## config.mk

```make
export PLATFORM = ihp-sg13g2
export DESIGN_NAME = pll_lock_sequencer
export DESIGN_NICKNAME = d
export VERILOG_FILES = /design/src/rtl/pll_lock_sequencer.sv
export SDC_FILE = /design/constraint.sdc
export NUM_CORES = 1
export LEC_CHECK = 0
export ABC_AREA = 1
export BUFFER_PORTS_ARGS = -buffer_cell sg13g2_buf_2
export CORE_MARGIN = 22
export CORE_UTILIZATION = 55
export CTS_CLUSTER_DIAMETER = 100
export DETAILED_ROUTE_END_ITERATION = 10
export PLACE_DENSITY = 0.81
export RECOVER_POWER = 100
export SLEW_MARGIN = 30
export SYNTH_ARGS = -nofsm -noshare
export SYNTH_HDL_FRONTEND = slang
export SYNTH_SLANG_ARGS = --single-unit
```

## constraint.sdc

```tcl
create_clock -name refclk -period 2.2 [get_ports refclk]
set_input_delay 0.44 -clock refclk [delete_from_list [all_inputs] [get_ports refclk]]
set_output_delay 0.44 -clock refclk [all_outputs]
set_load 0.05 [all_outputs]
```

## src/rtl/pll_lock_sequencer.sv

```systemverilog
// pll_lock_sequencer: holds the PLL in reset, waits for a synchronised lock,
// requires lock to stay stable for a programmed time, then releases the
// core reset. Retries on lock timeout and on loss of lock. Runs on refclk.
//
// Ports:
//   refclk      free-running reference clock
//   reset       asynchronous, active-high block reset
//   extlock     PLL lock flag, asynchronous to refclk
//   relock_req  single-cycle software request to re-lock the PLL
//   pll_rst     reset to the PLL, active high
//   sys_rst     core reset, active high (low only in RUN)
//   ready       high while in RUN
//   lock_lost   single-cycle pulse: lock dropped while in RUN
//   timeout     single-cycle pulse: lock wait expired
//   retry_cnt   timeouts plus lock losses, saturating
module pll_lock_sequencer #(
  parameter int unsigned RST_CYCLES    = 16,
  parameter int unsigned LOCK_TIMEOUT  = 4800,
  parameter int unsigned STABLE_CYCLES = 256,
  parameter int unsigned CNT_W         = 16,
  parameter int unsigned RETRY_W       = 8
) (
  input  logic               refclk,
  input  logic               reset,
  input  logic               extlock,
  input  logic               relock_req,
  output logic               pll_rst,
  output logic               sys_rst,
  output logic               ready,
  output logic               lock_lost,
  output logic               timeout,
  output logic [RETRY_W-1:0] retry_cnt
);

  localparam logic [CNT_W-1:0] RST_LAST    = CNT_W'(RST_CYCLES - 1);
  localparam logic [CNT_W-1:0] TIMEOUT_LAST = CNT_W'(LOCK_TIMEOUT - 1);
  localparam logic [CNT_W-1:0] STABLE_LAST = CNT_W'(STABLE_CYCLES - 1);

  typedef enum logic [1:0] {
    ST_RST       = 2'd0,
    ST_WAIT_LOCK = 2'd1,
    ST_STABLE    = 2'd2,
    ST_RUN       = 2'd3
  } state_t;

  state_t             state, state_nxt;
  logic [CNT_W-1:0]   cnt, cnt_nxt;
  logic [1:0]         sync_q;
  logic               lock_s;
  logic               retry_inc;
  logic               pll_rst_nxt, sys_rst_nxt, ready_nxt;
  logic               lock_lost_nxt, timeout_nxt;
  logic [RETRY_W-1:0] retry_nxt;

  // Two-flop synchroniser for the asynchronous lock flag
  always_ff @(posedge refclk or posedge reset) begin
    if (reset) sync_q <= 2'b00;
    else       sync_q <= {sync_q[0], extlock};
  end

  assign lock_s = sync_q[1];

  // State, phase counter and registered outputs
  always_ff @(posedge refclk or posedge reset) begin
    if (reset) begin
      state     <= ST_RST;
      cnt       <= '0;
      pll_rst   <= 1'b1;
      sys_rst   <= 1'b1;
      ready     <= 1'b0;
      lock_lost <= 1'b0;
      timeout   <= 1'b0;
      retry_cnt <= '0;
    end else begin
      state     <= state_nxt;
      cnt       <= cnt_nxt;
      pll_rst   <= pll_rst_nxt;
      sys_rst   <= sys_rst_nxt;
      ready     <= ready_nxt;
      lock_lost <= lock_lost_nxt;
      timeout   <= timeout_nxt;
      retry_cnt <= retry_nxt;
    end
  end

  // Next state; outputs decoded from the next state so they are registered
  // and change on the same edge as the state
  always_comb begin
    state_nxt     = state;
    cnt_nxt       = cnt + CNT_W'(1);
    timeout_nxt   = 1'b0;
    lock_lost_nxt = 1'b0;
    retry_inc     = 1'b0;
    retry_nxt     = retry_cnt;

    case (state)
      ST_RST: begin
        // relock_req is ignored here so the PLL reset width is never stretched
        if (cnt == RST_LAST) begin
          state_nxt = ST_WAIT_LOCK;
          cnt_nxt   = '0;
        end
      end
      ST_WAIT_LOCK: begin
        if (relock_req) begin
          state_nxt = ST_RST;
          cnt_nxt   = '0;
        end else if (lock_s) begin
          // lock beats a coincident timeout
          state_nxt = ST_STABLE;
          cnt_nxt   = '0;
        end else if (cnt == TIMEOUT_LAST) begin
          state_nxt   = ST_RST;
          cnt_nxt     = '0;
          timeout_nxt = 1'b1;
          retry_inc   = 1'b1;
        end
      end
      ST_STABLE: begin
        if (relock_req) begin
          state_nxt = ST_RST;
          cnt_nxt   = '0;
        end else if (!lock_s) begin
          // glitch: restart the lock wait without resetting the PLL
          state_nxt = ST_WAIT_LOCK;
          cnt_nxt   = '0;
        end else if (cnt == STABLE_LAST) begin
          state_nxt = ST_RUN;
          cnt_nxt   = '0;
        end
      end
      ST_RUN: begin
        cnt_nxt = '0;
        // lock loss takes precedence over a coincident relock_req
        if (!lock_s) begin
          state_nxt     = ST_RST;
          lock_lost_nxt = 1'b1;
          retry_inc     = 1'b1;
        end else if (relock_req) begin
          state_nxt = ST_RST;
        end
      end
      default: begin
        state_nxt = ST_RST;
        cnt_nxt   = '0;
      end
    endcase

    if (retry_inc && (retry_cnt != '1)) retry_nxt = retry_cnt + RETRY_W'(1);

    pll_rst_nxt = (state_nxt == ST_RST);
    sys_rst_nxt = (state_nxt != ST_RUN);
    ready_nxt   = (state_nxt == ST_RUN);
  end

endmodule
```

==> results of run 1 <==
## cells by family (layout without fill, tap and decap cells)
kind of cell | Yosys count | in the layout
DFF | 33 | 33
AOI/OAI and AO/OA | 9 | 9
buffers and inverters | 29 | 65
xor gates and xnor gates | 5 | 5
and+or+nand+nor | 88 | 88
## sequential cells by signal (all words and copies together), names as in the netlist
| signal | count |
|---|---|
| cnt | 16 |
| lock_lost | 1 |
| pll_rst | 1 |
| ready | 1 |
| retry_cnt | 8 |
| state | 2 |
| sync_q | 2 |
| sys_rst | 1 |
| timeout | 1 |
## placed cells by master, fill, tap and decap left out
master	netlist	final
a21o_1	1	1
a21oi_1	3	3
and2_1	2	2
buf_1	0	17
buf_2	0	3
buf_4	0	9
dfrbpq_1	33	33
inv_1	29	36
nand2_1	15	17
nand2_2	3	1
nand2b_1	3	3
nand2b_2	1	1
nand3_1	6	6
nand3b_1	2	2
nand4_1	5	5
nor2_1	28	28
nor2b_1	3	3
nor2b_2	1	1
nor3_1	14	17
nor4_1	2	2
o21ai_1	5	5
xnor2_1	4	4
xor2_1	1	1
## power groups by stage
stage	Combinational [mW]	Sequential [mW]	Clock (mW)
4_1_cts	0.244	0.972	0.307
5_1_grt	0.263	0.976	0.337
2_1_floorplan	0.162	0.992	0
6_report	0.234	0.971	0.302
3_5_place_dp	0.243	0.981	0
3_3_place_gp	0.227	0.978	0
## worst max-delay path, delay by kind of cell (launching register included)
family / cells / cell delay [ns]
simple gates: 9 / 1.43
flops: 1 / 0.20
## metal layers
| metal | share of wire (%) | routed length, µm |
|---|---|---|
| Metal2 | 55 | 2310 |
| Metal5 | 0.52 | 22 |
| Metal4 | 5.1 | 213 |
| Metal3 | 39 | 1660 |
## per-stage QoR
stage / setup WS (ns) / cells / util, % / hold WS, ns / cell area (µm²)
after detailed placement: 0.703 / 184 / 60.5 / 0.185 / 2880
after global placement: 0.792 / 184 / 60.5 / 0.185 / 2880
after CTS: 0.721 / 200 / 64.0 / 0.194 / 3050
final: 0.466 / 200 / 62.9 / 0.192 / 3000
after floorplan: 0.948 / 164 / - / 0.184 / 2710
after global routing: 0.356 / 200 / 62.9 / 0.200 / 3000
## path summary, 6_finish.rpt
path | startpoint | end | slack [ns]
hold / removal | sync_q[0] | sync_q[1] | 0.19
setup reg to reg | cnt[0] | cnt[15] | 0.47
max in group asynchronous | reset | timeout | 1.16
hold reg to reg | sync_q[0] | sync_q[1] | 0.19
setup / recovery | cnt[0] | cnt[15] | 0.47
min in group asynchronous | reset | cnt[11] | 0.51
## final cells by class
class | instances | share of cell area, %
clock buffer | 9 | 4.36
multi-input combinational | 102 | 30.2
inverter | 29 | 5.26
clock inverter | 7 | 1.27
timing repair buffer | 20 | 5.02
sequential | 33 | 53.9
==> results.py, run 1 <==
metrics = {
    "timing": {
        "slew_violations": 0,
        "min_period_over_period_pct": 78.8,
        "drv_fanout": 0,
        "hold_viol": 0,
        "relSlewSlack_pct": 88.3,
        "min_period_ns": 1.73,
        "worstMarginPinSlew_ns": 0.294,
        "max_freq_ghz": 0.577,
        "setup_viol": 0,
        "rsz0062_at_grt": "false",
        "finClkSkew_ns": 0.00524,
        "tns_ns": 0,
    },
    "floorplanning": {
        "start_util_pct": 56.8,
        "fp.dieH_um": 114,
        "taps": 0,
        "coreArea_um2": 4770,
        "pin_count": 17,
        "rows": 18,
        "die_x_um": 114,
        "dieArea_um2": 13000,
    },
    "synth": {
        "synthSimpleGateAreaFrac_pct": 28.7,
        "synth_compound_area_share_pct": 3.15,
        "ys_top_cells_by_count": "33 x dfrbpq_1, 29 x inv_1, 28 x nor2_1",
        "syn_avg_cell_area_um2": 16.5,
        "seq_area_frac_synth_pct": 59.7,
        "synth_top_area_share_pct": 59.7,
        "synthCells": 164,
        "synth.mux.area_fraction_pct": 0,
        "synth.most_common_cell": "dfrbpq_1",
        "yosys.cell_types.count": 21,
        "ys_ff_latch": 33,
        "yosys-top-cells-area": "dfrbpq_1 60%, nor2_1 7.5%, inv_1 5.8%, nor3_1 4.7%, nand2_1 4.0%",
        "synth_comb_area_leader": "simple AND/OR/NAND/NOR gates",
        "yosysTopAreaCell": "dfrbpq_1",
        "synth_xor_area_share_pct": 2.68,
        "syn-num-nets": 168,
        "synth_warnings": 1,
        "ys.flop_type": "dfrbpq_1",
        "synth_area_um2": 2710,
    },
    "routing": {
        "drt_iter0_drc": 76,
        "drt-total-wl_mm": 4.21,
        "firstDrtPassIters": 4,
        "wl_per_cell_um": 21.0,
        "via_per_inst": 5.80,
        "postRouteAntennaNets": 0,
        "vias": 1159,
        "drc_errors": 0,
    },
    "finish": {
        "fillCellCount": 251,
        "n_antenna_cell": 0,
        "synthToLayoutAreaGrowth_pct": 10.7,
        "fin_nets": 199,
        "multi_input_area_um2": 905,
        "register_area_um2": 1620,
        "drive_above_1_share_pct": 7.50,
    },
    "power_and_ir_drop": {
        "combPwrFrac_pct": 15.5,
        "sequentialPowerShare_pct": 64.5,
        "clockPowerShare_pct": 20.0,
        "power_density_nw_per_um2": 502,
        "p_leak_nw": 123,
        "p_int_mw": 1.17,
        "vdd_ir_drop_max_mv": 3.48,
        "sw_frac_of_total_pct": 22.4,
        "p_sw_mw": 0.337,
        "power.total_mw": 1.51,
    },
    "setup_path": {
        "endpoint_kind": "flop",
        "crit_path_frequent_cell": "nor3_1",
        "path_cells": "nand2_1, nor3_1, nand4_1, nor3_1, nand4_1, nor3_1, nand2_2, nand2b_2, nor2b_2",
        "cp-start-kind": "flop",
        "cpMaxStageDelayCell": "nor3_1",
        "crit_fanout": 4,
        "max_stage_delay_ns": 0.27,
        "critPathRequiredTime_ns": 2.30,
        "arrival_ns": 1.83,
        "worstRegToRegCells": 9,
        "crit_type": "reg2reg",
    },
    "clocking": {
        "cts_resized": 0,
        "clk_latency_ns": 0.22,
        "clk_path_buf_depth": 2,
        "clkTransAtPathRegs_ns": 0.04,
        "root_buffer": "buf_4",
        "cts_buffers": 9,
        "clkSinkCount": 33,
        "cts_tree": "done",
        "cts-hold-fix-buffers": 0,
        "postCtsSetupBuffers": 0,
        "cts_htree_levels": 3,
    },
    "hold_path": {
        "hold_depth": 0,
        "min_path_type": "reg2reg",
    },
    "placement": {
        "port_buffers": 16,
        "dp_hpwl_mm": 3.40,
        "place.gp.congestion": 0.471,
    },
    "global_route": {
        "antenna_found_initial": 0,
        "grt_use_total_pct": 5.05,
        "top_usage_layer": "Metal2",
        "grt_max_degree": 9,
        "metal2_usage_pct": 13.9,
        "metal4_usage_pct": 0.115,
        "grt_pass1_wl_mm": 6.77,
        "grt_overflow": 0,
        "grt_pass1_vias": 1150,
        "metal3_usage_pct": 7.10,
    },
    "outcome": {
        "status": "finished clean",
    },
    "run": {
        "maxCapViolations": 0,
    },
}
Note: power is estimated with default switching activity, not from simulation.
==> run 2, diff against run 1 <==
--- a/config.mk
+++ b/config.mk
@@ -8,10 +8,10 @@
 export ABC_AREA = 1
 export BUFFER_PORTS_ARGS = -buffer_cell sg13g2_buf_2
 export CORE_MARGIN = 22
-export CORE_UTILIZATION = 55
+export CORE_UTILIZATION = 51
 export CTS_CLUSTER_DIAMETER = 100
 export DETAILED_ROUTE_END_ITERATION = 10
-export PLACE_DENSITY = 0.81
+export PLACE_DENSITY = 0.79
 export RECOVER_POWER = 100
 export SLEW_MARGIN = 30
 export SYNTH_ARGS = -nofsm -noshare
==> constraint.sdc (replaced) <==
create_clock -name refclk -period 1.4 [get_ports refclk]
set_input_delay 0.28 -clock refclk [delete_from_list [all_inputs] [get_ports refclk]]
set_output_delay 0.28 -clock refclk [all_outputs]
set_load 0.05 [all_outputs]
==> results.py, run 2 (same netlist as run 1, synthesis figures left out) <==
metrics = {
    "outcome": {
        "status": "complete, but fails checks",
        "violations": "negative setup slack",
    },
    "clocking": {
        "clkTransAtPathRegs_ns": 0.04,
        "clkSinkCount": 33,
        "root_buffer": "buf_4",
        "cts_htree_levels": 3,
        "clk_path_buf_depth": 2,
        "clk_latency_ns": 0.22,
        "cts_tree": "done",
        "cts_buffers": 9,
    },
    "timing": {
        "hold_viol": 0,
        "drv_fanout": 0,
        "finClkSkew_ns": 0.00530,
        "min_period_ns": 1.42,
        "fin_ws_ns": -0.0155,
        "max_freq_ghz": 0.706,
        "worstMarginPinSlew_ns": 0.234,
        "finalHoldWorstSlack_ns": 0.150,
        "min_period_over_period_pct": 101,
        "slew_violations": 0,
        "setup_viol": 1,
        "relSlewSlack_pct": 90.7,
        "rsz0062_at_grt": "true",
    },
    "setup_path": {
        "rr_endpoint": "cnt[15]",
        "critical-path-top-delay-family": "simple AND/OR/NAND/NOR gates",
        "cp-startpoint": "cnt[0]",
        "max_stage_delay_ns": 0.21,
        "arrival_ns": 1.52,
        "r2r_slack_ns": -0.02,
        "path_cells": "nand2_2, nor3_2, nand4_1, nor3_2, nand4_1, nor3_2, nand2_2, nand2b_2, nor2b_2",
        "crit_path_frequent_cell": "nor3_2",
        "crit_fanout": 4,
        "r2r_start": "cnt[0]",
        "cpMaxStageDelayCell": "nand4_1",
        "worstRegToRegCells": 9,
        "crit_type": "reg2reg",
        "endpoint_kind": "flop",
        "path_buf_inv": 0,
        "cp-start-kind": "flop",
        "critPathRequiredTime_ns": 1.50,
    },
    "global_route": {
        "grt_pass1_wl_mm": 7.14,
        "grt_use_total_pct": 4.78,
        "grt_overflow": 0,
        "grt_max_degree": 9,
        "grt_pass1_vias": 1258,
        "antenna_found_initial": 0,
    },
    "placement": {
        "dp_hpwl_mm": 3.24,
        "port_buffers": 16,
        "place.gp.congestion": 0.495,
    },
    "routing": {
        "drc_errors": 0,
        "via_per_inst": 5.63,
        "firstDrtPassIters": 4,
        "postRouteAntennaNets": 0,
        "drt_iter0_drc": 83,
        "vias": 1261,
        "wl_per_cell_um": 21.1,
        "drt-total-wl_mm": 4.72,
    },
    "floorplanning": {
        "taps": 0,
        "start_util_pct": 52.0,
        "fp.dieH_um": 117,
        "dieArea_um2": 13700,
        "pin_count": 17,
        "rows": 19,
        "die_x_um": 117,
        "coreArea_um2": 5210,
    },
    "finish": {
        "final_util_pct": 62.7,
        "final_common_cell": "buf_1",
        "largest-register": "cnt",
        "final_cell_mix": "42 x buf_1, 34 x inv_1, 31 x dfrbpq_1",
        "synthToLayoutAreaGrowth_pct": 20.4,
        "top_regs": "cnt: 16 flops, retry_cnt: 8 flops",
        "fillCellCount": 256,
        "largest_reg_flops": 16,
        "drive_above_1_share_pct": 14.3,
        "fin_nets": 223,
        "n_antenna_cell": 0,
    },
    "hold_path": {
        "hp-start": "extlock",
        "min_path_type": "in2reg",
        "holdPathEnd": "sync_q[0]",
        "hold_depth": 1,
    },
    "power_and_ir_drop": {
        "vdd_ir_drop_max_mv": 10.6,
        "power_density_nw_per_um2": 778,
        "p_leak_nw": 140,
    },
    "run": {
        "maxCapViolations": 0,
    },
}
[run 2: changes by cell type in the layout (fill, tap and decap cells not counted), sizes merged]
| cell | change |
|---|---|
| buf | +24 |
[run 2: stage by stage]
stage          total power, mW  setup WS [ns]  std cells  area [µm²]    TNS, ns
4_1_cts                   2.42         0.0142        208        3110          0
5_1_grt                   2.66         -0.121        224        3260     -0.692
2_1_floorplan             1.81          0.148        164        2710          0
3_5_place_dp              1.93      -0.000141        192        2940  -0.000141
6_report                  2.54        -0.0155        224        3260    -0.0155
3_3_place_gp              1.91          0.122        192        2940          0
[run 2: area by class of cell]
| type | instances | area [µm²] | area share, % |
|---|---|---|---|
| clock buffers | 9 | 131 | 4.00 |
| clock inverters | 7 | 38.1 | 1.17 |
| inverters | 29 | 161 | 4.95 |
| multi-input cells | 102 | 989 | 30.3 |
| flip-flops and latches | 33 | 1620 | 49.7 |
| repair buffers | 44 | 323 | 9.90 |
[run 2: report_power, final]
group          switching (mW)  internal (mW)  total [mW]
registers              0.0676           1.47        1.54
logic                   0.313          0.199       0.512
clock network           0.234          0.250       0.484
total                   0.615           1.92        2.54
[run 2: routing by layer]
metal   routed length [µm]  vias to the layer above  track usage (%)
Metal1                   -                      666                -
Metal2                2590                      566             12.5
Metal3                1920                       29             7.32
Metal4                 209                        0                0
Metal5                   0                        -                0
[run 2: how the worst max path moves through the flow]
stage	cells after the start	endpoint
after global placement	9	cnt[15]
final	9	cnt[15]
after global routing	9	cnt[15]
after floorplan	9	cnt[15]
after CTS	12	retry_cnt[3]
after detailed placement	12	retry_cnt[5]
[run 2: timing repair]
action                                 CTS  global route
pin swaps                                0             2
endpoints found under the hold margin    0             0
setup endpoints to repair                1            14
setup buffers                            0            16
resized for setup                        1            12
hold buffers                             0             0
